===== config.mk =====
export PLATFORM = asap7
export DESIGN_NAME = fetch_seq
export DESIGN_NICKNAME = d
export VERILOG_FILES = /design/src/rtl/a3_ctl_pkg.sv /design/src/rtl/byte_asm.sv /design/src/rtl/fetch_seq.sv
export SDC_FILE = /design/constraint.sdc
export NUM_CORES = 1
export LEC_CHECK = 0
export BUFFER_PORTS_ARGS = -buffer_cell BUFx2_ASAP7_75t_R
export CORE_ASPECT_RATIO = 1.4
export CORE_MARGIN = 3
export CORE_UTILIZATION = 51
export CORNER = TC
export DETAILED_ROUTE_END_ITERATION = 12
export HOLD_SLACK_MARGIN = 2.0
export PLACE_DENSITY = 0.76
export SETUP_SLACK_MARGIN = 40.0
export SLEW_MARGIN = 30
export SYNTH_ARGS = -nofsm -noshare
export SYNTH_HDL_FRONTEND = slang
export SYNTH_SLANG_ARGS = --single-unit

===== constraint.sdc =====
# times in ps, capacitances in fF
create_clock -name clk -period 419 [get_ports clk]
set_input_delay 41.9 -clock clk [delete_from_list [all_inputs] [get_ports clk]]
set_output_delay 41.9 -clock clk [all_outputs]
set_load 3 [all_outputs]

===== src/rtl/a3_ctl_pkg.sv =====
// rtl/a3_ctl_pkg.sv - A3 control-bus opcodes, fetch FSM states and address width
package a3_ctl_pkg;

   localparam int ADDR_W = 17;

   localparam logic [7:0] CTL_NOP       = 8'h00;
   localparam logic [7:0] CTL_READ_ADDR = 8'h02;

   typedef enum logic [1:0] {
      REQ   = 2'd0,
      WAIT  = 2'd1,
      HOLD  = 2'd2,
      DRAIN = 2'd3
   } fetch_state_t;

endpackage


===== src/rtl/byte_asm.sv =====
// rtl/byte_asm.sv - 4-byte lane-indexed assembly register with load-enable and clear
module byte_asm (
   input  logic        clk,
   input  logic        reset,
   input  logic        clear,
   input  logic        load,
   input  logic [1:0]  lane,
   input  logic [7:0]  data,
   output logic [31:0] word
);

   always_ff @(posedge clk) begin
      if (reset || clear) begin
         word <= '0;
      end else if (load) begin
         word[{lane, 3'b000} +: 8] <= data;
      end
   end

endmodule


===== src/rtl/fetch_seq.sv =====
// rtl/fetch_seq.sv - A3 instruction fetch sequencer; FETCH_SEQ_ALIGN_CHECK_EN rejects misaligned redirects
module fetch_seq
   import a3_ctl_pkg::*;
#(
   parameter logic [7:0] CTL_READ_ADDR = a3_ctl_pkg::CTL_READ_ADDR,
   parameter logic [7:0] CTL_NOP       = a3_ctl_pkg::CTL_NOP
) (
   input  logic        clk,
   input  logic        reset,
   input  logic [7:0]  bus_data_in,
   input  logic        bus_valid,
   input  logic        redirect_valid,
   input  logic [16:0] redirect_addr,
   input  logic        insn_ready,
   output logic [7:0]  ctl_op_out,
   output logic [63:0] ctl_data_out,
   output logic        insn_valid,
   output logic [31:0] insn_data,
   output logic [16:0] insn_addr
`ifdef FETCH_SEQ_ALIGN_CHECK_EN
   ,
   output logic        misalign_fault
`endif
);

   fetch_state_t        state;
   logic [ADDR_W-1:0]   fetch_addr;
   logic [1:0]          k;
   logic [ADDR_W-1:0]   ctl_addr;
   logic [31:0]         asm_word;
   logic                redirect_take;
   logic                asm_load;

`ifdef FETCH_SEQ_ALIGN_CHECK_EN
   logic misaligned;
   assign misaligned    = redirect_valid && (redirect_addr[1:0] != 2'b00);
   assign redirect_take = redirect_valid && !misaligned;
`else
   assign redirect_take = redirect_valid;
`endif

   assign ctl_data_out = {47'b0, ctl_addr};
   assign asm_load     = (state == WAIT) && bus_valid && !redirect_take;

   byte_asm u_byte_asm (
      .clk   (clk),
      .reset (reset),
      .clear (redirect_take),
      .load  (asm_load),
      .lane  (k),
      .data  (bus_data_in),
      .word  (asm_word)
   );

   always_ff @(posedge clk) begin
      if (reset) begin
         state      <= REQ;
         fetch_addr <= '0;
         k          <= '0;
         ctl_op_out <= '0;
         ctl_addr   <= '0;
         insn_valid <= 1'b0;
         insn_data  <= '0;
         insn_addr  <= '0;
`ifdef FETCH_SEQ_ALIGN_CHECK_EN
         misalign_fault <= 1'b0;
`endif
      end else begin
`ifdef FETCH_SEQ_ALIGN_CHECK_EN
         misalign_fault <= misaligned;
`endif
         if (redirect_take) begin
            fetch_addr <= redirect_addr;
            k          <= '0;
            insn_valid <= 1'b0;
            // A read is still outstanding unless its response lands this cycle
            if ((state == WAIT || state == DRAIN) && !bus_valid) begin
               state      <= DRAIN;
               ctl_op_out <= CTL_NOP;
            end else begin
               state      <= REQ;
               ctl_op_out <= CTL_READ_ADDR;
               ctl_addr   <= redirect_addr;
            end
         end else begin
            case (state)
               REQ: begin
                  // Only the first REQ after reset arrives without its read already on the bus
                  if (ctl_op_out == CTL_READ_ADDR) begin
                     state      <= WAIT;
                     ctl_op_out <= CTL_NOP;
                  end else begin
                     ctl_op_out <= CTL_READ_ADDR;
                     ctl_addr   <= fetch_addr + {15'b0, k};
                  end
               end
               WAIT: begin
                  if (bus_valid) begin
                     if (k == 2'd3) begin
                        k          <= '0;
                        insn_valid <= 1'b1;
                        insn_data  <= {bus_data_in, asm_word[23:0]};
                        insn_addr  <= fetch_addr;
                        state      <= HOLD;
                     end else begin
                        k          <= k + 2'd1;
                        state      <= REQ;
                        ctl_op_out <= CTL_READ_ADDR;
                        ctl_addr   <= fetch_addr + {15'b0, k} + 17'd1;
                     end
                  end
               end
               HOLD: begin
                  if (insn_ready) begin
                     insn_valid <= 1'b0;
                     fetch_addr <= fetch_addr + 17'd4;
                     state      <= REQ;
                     ctl_op_out <= CTL_READ_ADDR;
                     ctl_addr   <= fetch_addr + 17'd4;
                  end
               end
               DRAIN: begin
                  if (bus_valid) begin
                     state      <= REQ;
                     ctl_op_out <= CTL_READ_ADDR;
                     ctl_addr   <= fetch_addr;
                  end
               end
               default: state <= REQ;
            endcase
         end
      end
   end

endmodule


=== After elaboration in Yosys (flattened, before gate mapping) ===
Cells that the tools add are included.

* Output and inout bits: 122
* Input bits: 30
* Word-level logic and storage cells: 83
* Flip-flop bits (word level): 128

* Shift-type cells: 2
* Bitwise operators: 1
* Equal/unequal tests: 15
* Reductions and logical operators: 19
* Muxes and demuxes: 32
* Add/subtract/negate cells: 5

{| class="wikitable"
|+ Operators by type and width
! kind !! count
|-
| 17-bit 2-to-1 mux || 9
|-
| 17-bit case mux with 4 select lines || 1
|-
| 8-bit 2-to-1 mux || 5
|-
| 32-bit bitwise mux || 1
|-
| 8-bit case mux with 4 select lines || 1
|-
| 8-bit by 7-bit variable shift with 32-bit output (first input constant) || 1
|-
| 8-bit by 7-bit variable part select with 32-bit output || 1
|-
| 2-bit 2-to-1 mux || 10
|-
| 3-bit inequality test (second input constant) || 6
|-
| 17-bit by 1-bit adder with 17-bit output (second input constant) || 1
|-
| 17-bit by 2-bit adder with 17-bit output || 1
|-
| 17-bit by 3-bit adder with 17-bit output (second input constant) || 1
|-
| 4-bit AND reduction || 4
|-
| 8-bit by 2-bit equality test with 1-bit output (second input constant) || 1
|-
| 2-bit case mux with 4 select lines || 1
|-
| 5-bit negator with 7-bit output || 1
|-
| 2-bit equality test (second input constant) || 3
|-
| 2-bit inequality test (second input constant) || 3
|-
| 6-bit AND reduction || 1
|-
| 2-bit nonzero test || 3
|-
| 2-bit AND reduction || 2
|-
| 1-bit logical AND || 3
|-
| 1-bit 2-to-1 mux || 3
|-
| 2-bit by 1-bit adder with 2-bit output (second input constant) || 1
|-
| 8 further kinds || 10
|}

=== Depth between registers and ports, before layout ===
* Depth after elaboration: 6
* Mapped depth: 11

=== Hierarchy ===
Synthesis repeated with hierarchy kept, for this count alone.

* Cell total of the unflattened synthesis: 855
* Area, all modules: 103.562 sq um

{| class="wikitable"
|+ By module, submodules not included
! module !! cells an instance !! instances !! seq. area each (sq um) !! area an instance (sq um)
|-
| fetch_seq || 682 || 1 || 25.952 || 81.502
|-
| byte_asm || 173 || 1 || 9.331 || 22.060
|}

=== Worst setup path after synthesis ===
Ideal clock, no wire load.

* Path kind: register to register
* Start point: register fetch_addr[0]
* End point: register ctl_addr[15]
* Arrival: 432.5 ps
* Required time: 398.5 ps
* Slack: -34.0 ps
* Cell stages (with the launch flop): 11
* Library setup time: 20.5 ps
* Cells stage by stage: DFFHQNx1 > OR2x2 > FAx1 > BUFx2 > XOR2x2 > OR5x1 > OR4x1 > OR5x1 > OR4x1 > NAND3x1 > AO32x1

* Cells in the longest elaborated chain, start to end: 6

{| class="wikitable"
|+ RTL lines
! item !! RTL line !! RTL
|-
| start: declaration || fetch_seq.sv:27 || <nowiki>logic [ADDR_W-1:0] fetch_addr;</nowiki>
|-
| start signal: assignment || fetch_seq.sv:73 || <nowiki>fetch_addr <= redirect_addr;</nowiki>
|-
| start signal: assignment || fetch_seq.sv:116 || <nowiki>fetch_addr <= fetch_addr + 17'd4;</nowiki>
|-
| 17-bit by 2-bit adder with 17-bit output || fetch_seq.sv:94, fetch_seq.sv:109 ||
|-
| 17-bit by 1-bit adder with 17-bit output || fetch_seq.sv:109 || <nowiki>ctl_addr <= fetch_addr + {15'b0, k} + 17'd1;</nowiki>
|-
| 17-bit 2-to-1 mux || fetch_seq.sv:99 || <nowiki>if (k == 2'd3) begin</nowiki>
|-
| 17-bit 2-to-1 mux || fetch_seq.sv:98 || <nowiki>if (bus_valid) begin</nowiki>
|-
| 17-bit case mux with 4 select lines (*) || fetch_seq.sv:86 || <nowiki>case (state)</nowiki>
|-
| 17-bit 2-to-1 mux (*) || fetch_seq.sv:72 || <nowiki>if (redirect_take) begin</nowiki>
|-
| end signal: assignment || fetch_seq.sv:83 || <nowiki>ctl_addr <= redirect_addr;</nowiki>
|-
| end signal: assignment || fetch_seq.sv:94 || <nowiki>ctl_addr <= fetch_addr + {15'b0, k};</nowiki>
|-
| end signal: assignment || fetch_seq.sv:109 ||
|-
| end: declaration || fetch_seq.sv:29 || <nowiki>logic [ADDR_W-1:0] ctl_addr;</nowiki>
|}

Every way passes the cells marked *; elsewhere a longest branch is shown, timed or not. The select of a mux whose other input is x is not followed.
A chain may end at the register's enable or synchronous reset.

=== Worst setup path after layout ===
* Start point: register k[0]
* End point: register ctl_addr[15]

* Cells in the longest elaborated chain, start to end: 6

{| class="wikitable"
|+ RTL lines
! item !! RTL line !! RTL
|-
| start: declaration || fetch_seq.sv:28 || <nowiki>logic [1:0] k;</nowiki>
|-
| start signal: assignment || fetch_seq.sv:106 || <nowiki>k <= k + 2'd1;</nowiki>
|-
| 17-bit by 2-bit adder with 17-bit output || fetch_seq.sv:94, fetch_seq.sv:109 ||
|-
| 17-bit by 1-bit adder with 17-bit output || fetch_seq.sv:109 ||
|-
| 17-bit 2-to-1 mux || fetch_seq.sv:99 ||
|-
| 17-bit 2-to-1 mux || fetch_seq.sv:98 ||
|-
| 17-bit case mux with 4 select lines || fetch_seq.sv:86 ||
|-
| 17-bit 2-to-1 mux || fetch_seq.sv:72 ||
|}

Parallel ways exist; a longest one is shown, timed or not. The select of a mux whose other input is x is not followed.

==> flow_metrics.env <==
export IMPL_outcome="finished with violations"
export IMPL_violations="setup timing"
export IMPL_die_h_um=22.26
export IMPL_cts_htree_levels=4
export IMPL_design_core_area_sq_um=184.1
export IMPL_ant_nets=0
export IMPL_synth_xor_area_share_pct=6.673
export IMPL_arrival_ps=496
export IMPL_grt_overflow=0
export IMPL_multiInputGateArea_sq_um=50.62
export IMPL_worstHoldStart="redirect_addr[7]"
export IMPL_setup_violations=1
export IMPL_ys_dominant_reg_cell="DFFHQNx1"
export IMPL_dr_pass1_iters=4
export IMPL_ys_types=39
export IMPL_skew_ps=5.096
export IMPL_yosysWarnings=1
export IMPL_n_antenna_cell=0
export IMPL_drt_iter0_drc=141
export IMPL_syn_to_final_growth_pct=17.76
export IMPL_crit_fanout=3
export IMPL_route_detailed_drc=0
export IMPL_routedWlPerCell_um=2.381
export IMPL_postSynthAreaPerCell_sq_um=0.1234
export IMPL_critPathRequiredTime_ps=495
export IMPL_cts_reportedPaths_clkPinSlew_ps=14
export IMPL_yosysSeqAreaShare_pct=34.20
export IMPL_final_util_pct=61.64
export IMPL_min_path_cells=3
export IMPL_fin_area_sq_um=113.5
export IMPL_async_reset_ff_share_pct=0
export IMPL_initial_core_util_pct=52.34
export IMPL_rsz0062_at_grt="true"
export IMPL_cts_max_path_buffers=2
export IMPL_cap_violations=0
export IMPL_power_density_nw_per_um2=8350
export IMPL_vias_per_cell=6.943
export IMPL_hold_class="in -> reg"
export IMPL_hpwl_um=1874
export IMPL_slew_violations=0
export IMPL_synth_compound_area_share_pct=23.62
export IMPL_worstReg2RegStart="k[0]"
export IMPL_fin_nets=936
export IMPL_drive_gt1_share_pct=44.44
export IMPL_cts_sink_count=113
export IMPL_r2r_end="ctl_addr[15]"
export IMPL_ios=152
export IMPL_timing_final_crit_period_ps=419.7
export IMPL_die_area_sq_um=392.2
export IMPL_cts_tree="done"
export IMPL_reg2reg_depth=10
export IMPL_yosys_area_share_simple_pct=22.03
export IMPL_ff_latch_area_sq_um=32.95
export IMPL_grt_max_degree=91
export IMPL_grt_first_pass_wirelength_um=3638
export IMPL_clock_latency_ps=84
export IMPL_reg2reg_slack_ps=-0.7
export IMPL_critPathKind="reg -> reg"
export IMPL_hold_violations=0
export IMPL_fin_crit_sh_pct=100.2
export IMPL_io_buffer_count=97
export IMPL_cts_buffers=17
export IMPL_worst_pin_slew_ps=176.3
export IMPL_synth_adder_area_share_pct=0.2118
export IMPL_grt_pass1_vias=6568
export IMPL_start_kind="flop"
export IMPL_min_to="fetch_addr[7]"
export IMPL_relSlewSlack_pct=44.91
export IMPL_cts_root_buf="BUFx4"
export IMPL_clock_fmax_mhz=2383
export IMPL_place_area_sq_um=103.7
export IMPL_fin_ws_ps=-0.7194
export IMPL_vdd_drop_max_mv=3.418
export IMPL_die_x_um=17.62
export IMPL_syn_cell_area_sq_um=96.36
export IMPL_nFillCells=997
export IMPL_num_rows=59
export IMPL_grt_use_total_pct=7.344
export IMPL_end_kind="flop"
export IMPL_synth_comb_area_leader="compound AO/OA/AOI/OAI gates"
export IMPL_via_count=7193
export IMPL_place_gp_congestion=0.5628
export IMPL_syn_inst=781
export IMPL_wirelength_um=2467
export IMPL_yosys_register_bits=113
export IMPL_post_cts_resized=0
export IMPL_dp_slack_ps=-3.508
export IMPL_power_leakage_nw=111.0
==> what timing repair did <==
item	4_1_cts	5_1_grt
setup buffers	4	4
endpoints found under the setup margin	10	13
cloned	0	0
hold buffers	25	2
pin swaps	5	5
endpoints found under the hold margin	41	2
==> cell usage in the layout (no fill, tap or decap), types with 23 or more instances in the layout <==
cell type and count:
OR2x2 23, OR4x1 24, INVx1 82, OA21x2 28, OR3x1 32, NAND2x1 79, BUFx2 124, DFFHQNx1 113
OA211x2 92, AO21x1 26, BUFx3 44, TIELOx1 54
==> metrics by stage <==
| stage | instances | hold WS [ps] | TNS (ps) | power [W] |
|---|---|---|---|---|
| after floorplan | 834 | 51.39 | -15.58 | 0.0004423 |
| after detailed placement | 969 | 58.27 | -3.508 | 0.0004565 |
| after CTS | 1030 | 5.482 | -0.4798 | 0.0009483 |
| final | 1036 | 13.43 | -0.7194 | 0.0009475 |
| after global placement | 969 | 58.49 | -1.213 | 0.0004563 |
| after global routing | 1036 | 10.02 | -26.97 | 0.0009662 |
==> area by class of cell <==
| cell class | count | share of cell area (%) |
|---|---|---|
| well taps | 118 | 3.032 |
| inverters | 83 | 3.212 |
| clock buffers | 29 | 6.000 |
| clock inverters | 3 | 0.2827 |
| flip-flops and latches | 113 | 29.04 |
| tie cells | 54 | 2.081 |
| repair buffers | 171 | 11.74 |
| multi-input cells | 465 | 44.61 |
==> critical path, cell delays in order, from the launching register on <==
cell      delay, ps
DFFHQNx1         53
OR2x2            30
FAx1             33
BUFx3            31
XOR2x2           28
OR5x1            51
OR4x1            39
OR5x1            48
OR4x1            47
AO21x1           24
AO32x1           28
==> state kept, by name, summed over array words and instances, names as in the netlist <==
| signal | count |
|---|---|
| insn_valid | 1 |
| ctl_op_out | 1 |
| k | 2 |
| insn_data | 32 |
| fetch_addr | 17 |
| insn_addr | 17 |
| u_byte_asm.word | 24 |
| state | 2 |
| ctl_addr | 17 |
==> metal layers <==
layer  share of wire [%]  global-route usage [%]  vias to the layer above  routed length, um
M7                     0                       0                        -                  0
M1                     -                       -                     2796                  -
M3                    52                   16.00                      449               1272
M4                    13                   4.016                       93                311
M2                    31                   12.97                     3855                775
M6                     0                       0                        0                  0
M5                   4.4                   2.604                        0                108
==> power breakdown <==
part | internal, W | leakage (nW) | switching, W | total [W]
Sequential | 0.000332 | 25.0 | 0.00000712 | 0.000339
Combinational | 0.0000483 | 75.2 | 0.0000655 | 0.000114
Clock | 0.000348 | 10.8 | 0.000146 | 0.000495
==> worst max-delay path by stage <==
stage                         endpoint  cells past startpoint          start
after CTS                 ctl_addr[15]                     10  fetch_addr[0]
final                     ctl_addr[15]                     10           k[0]
after floorplan           ctl_addr[15]                     10           k[0]
after detailed placement  ctl_addr[15]                     10  fetch_addr[0]
after global placement    ctl_addr[15]                     10  fetch_addr[0]
after global routing      ctl_addr[15]                     10           k[0]
==> synth_stat cells, types with 3 or more instances <==
cell / n / share of area (%)
AND2x2: 16 / 1.5
AND3x1: 13 / 1.2
AO21x1: 26 / 2.4
AO221x1: 3 / 0.45
AO32x1: 3 / 0.36
AOI211x1: 7 / 1.3
AOI21x1: 6 / 0.73
BUFx2: 111 / 8.4
BUFx3: 4 / 0.36
DFFHQNx1: 113 / 34
INVx1: 83 / 3.8
NAND2x1: 79 / 7.2
NOR2x1: 20 / 1.8
NOR3x1: 6 / 1.0
OA211x2: 92 / 11
OA21x2: 28 / 3.0
OA31x2: 3 / 0.68
OAI21x1: 21 / 2.5
OR2x2: 23 / 2.1
OR3x1: 32 / 2.9
OR4x1: 24 / 2.5
OR5x1: 8 / 0.97
XNOR2x2: 20 / 3.3
XOR2x2: 19 / 3.2
==> cell families after synthesis <==
logic type | Yosys count
compound gates | 196
xor+xnor | 40
fa+ha+maj | 1
buf+inv | 202
flops | 113
other cells | 1
simple gates | 228
No activity file was read; power rests on OpenSTA's default activity.
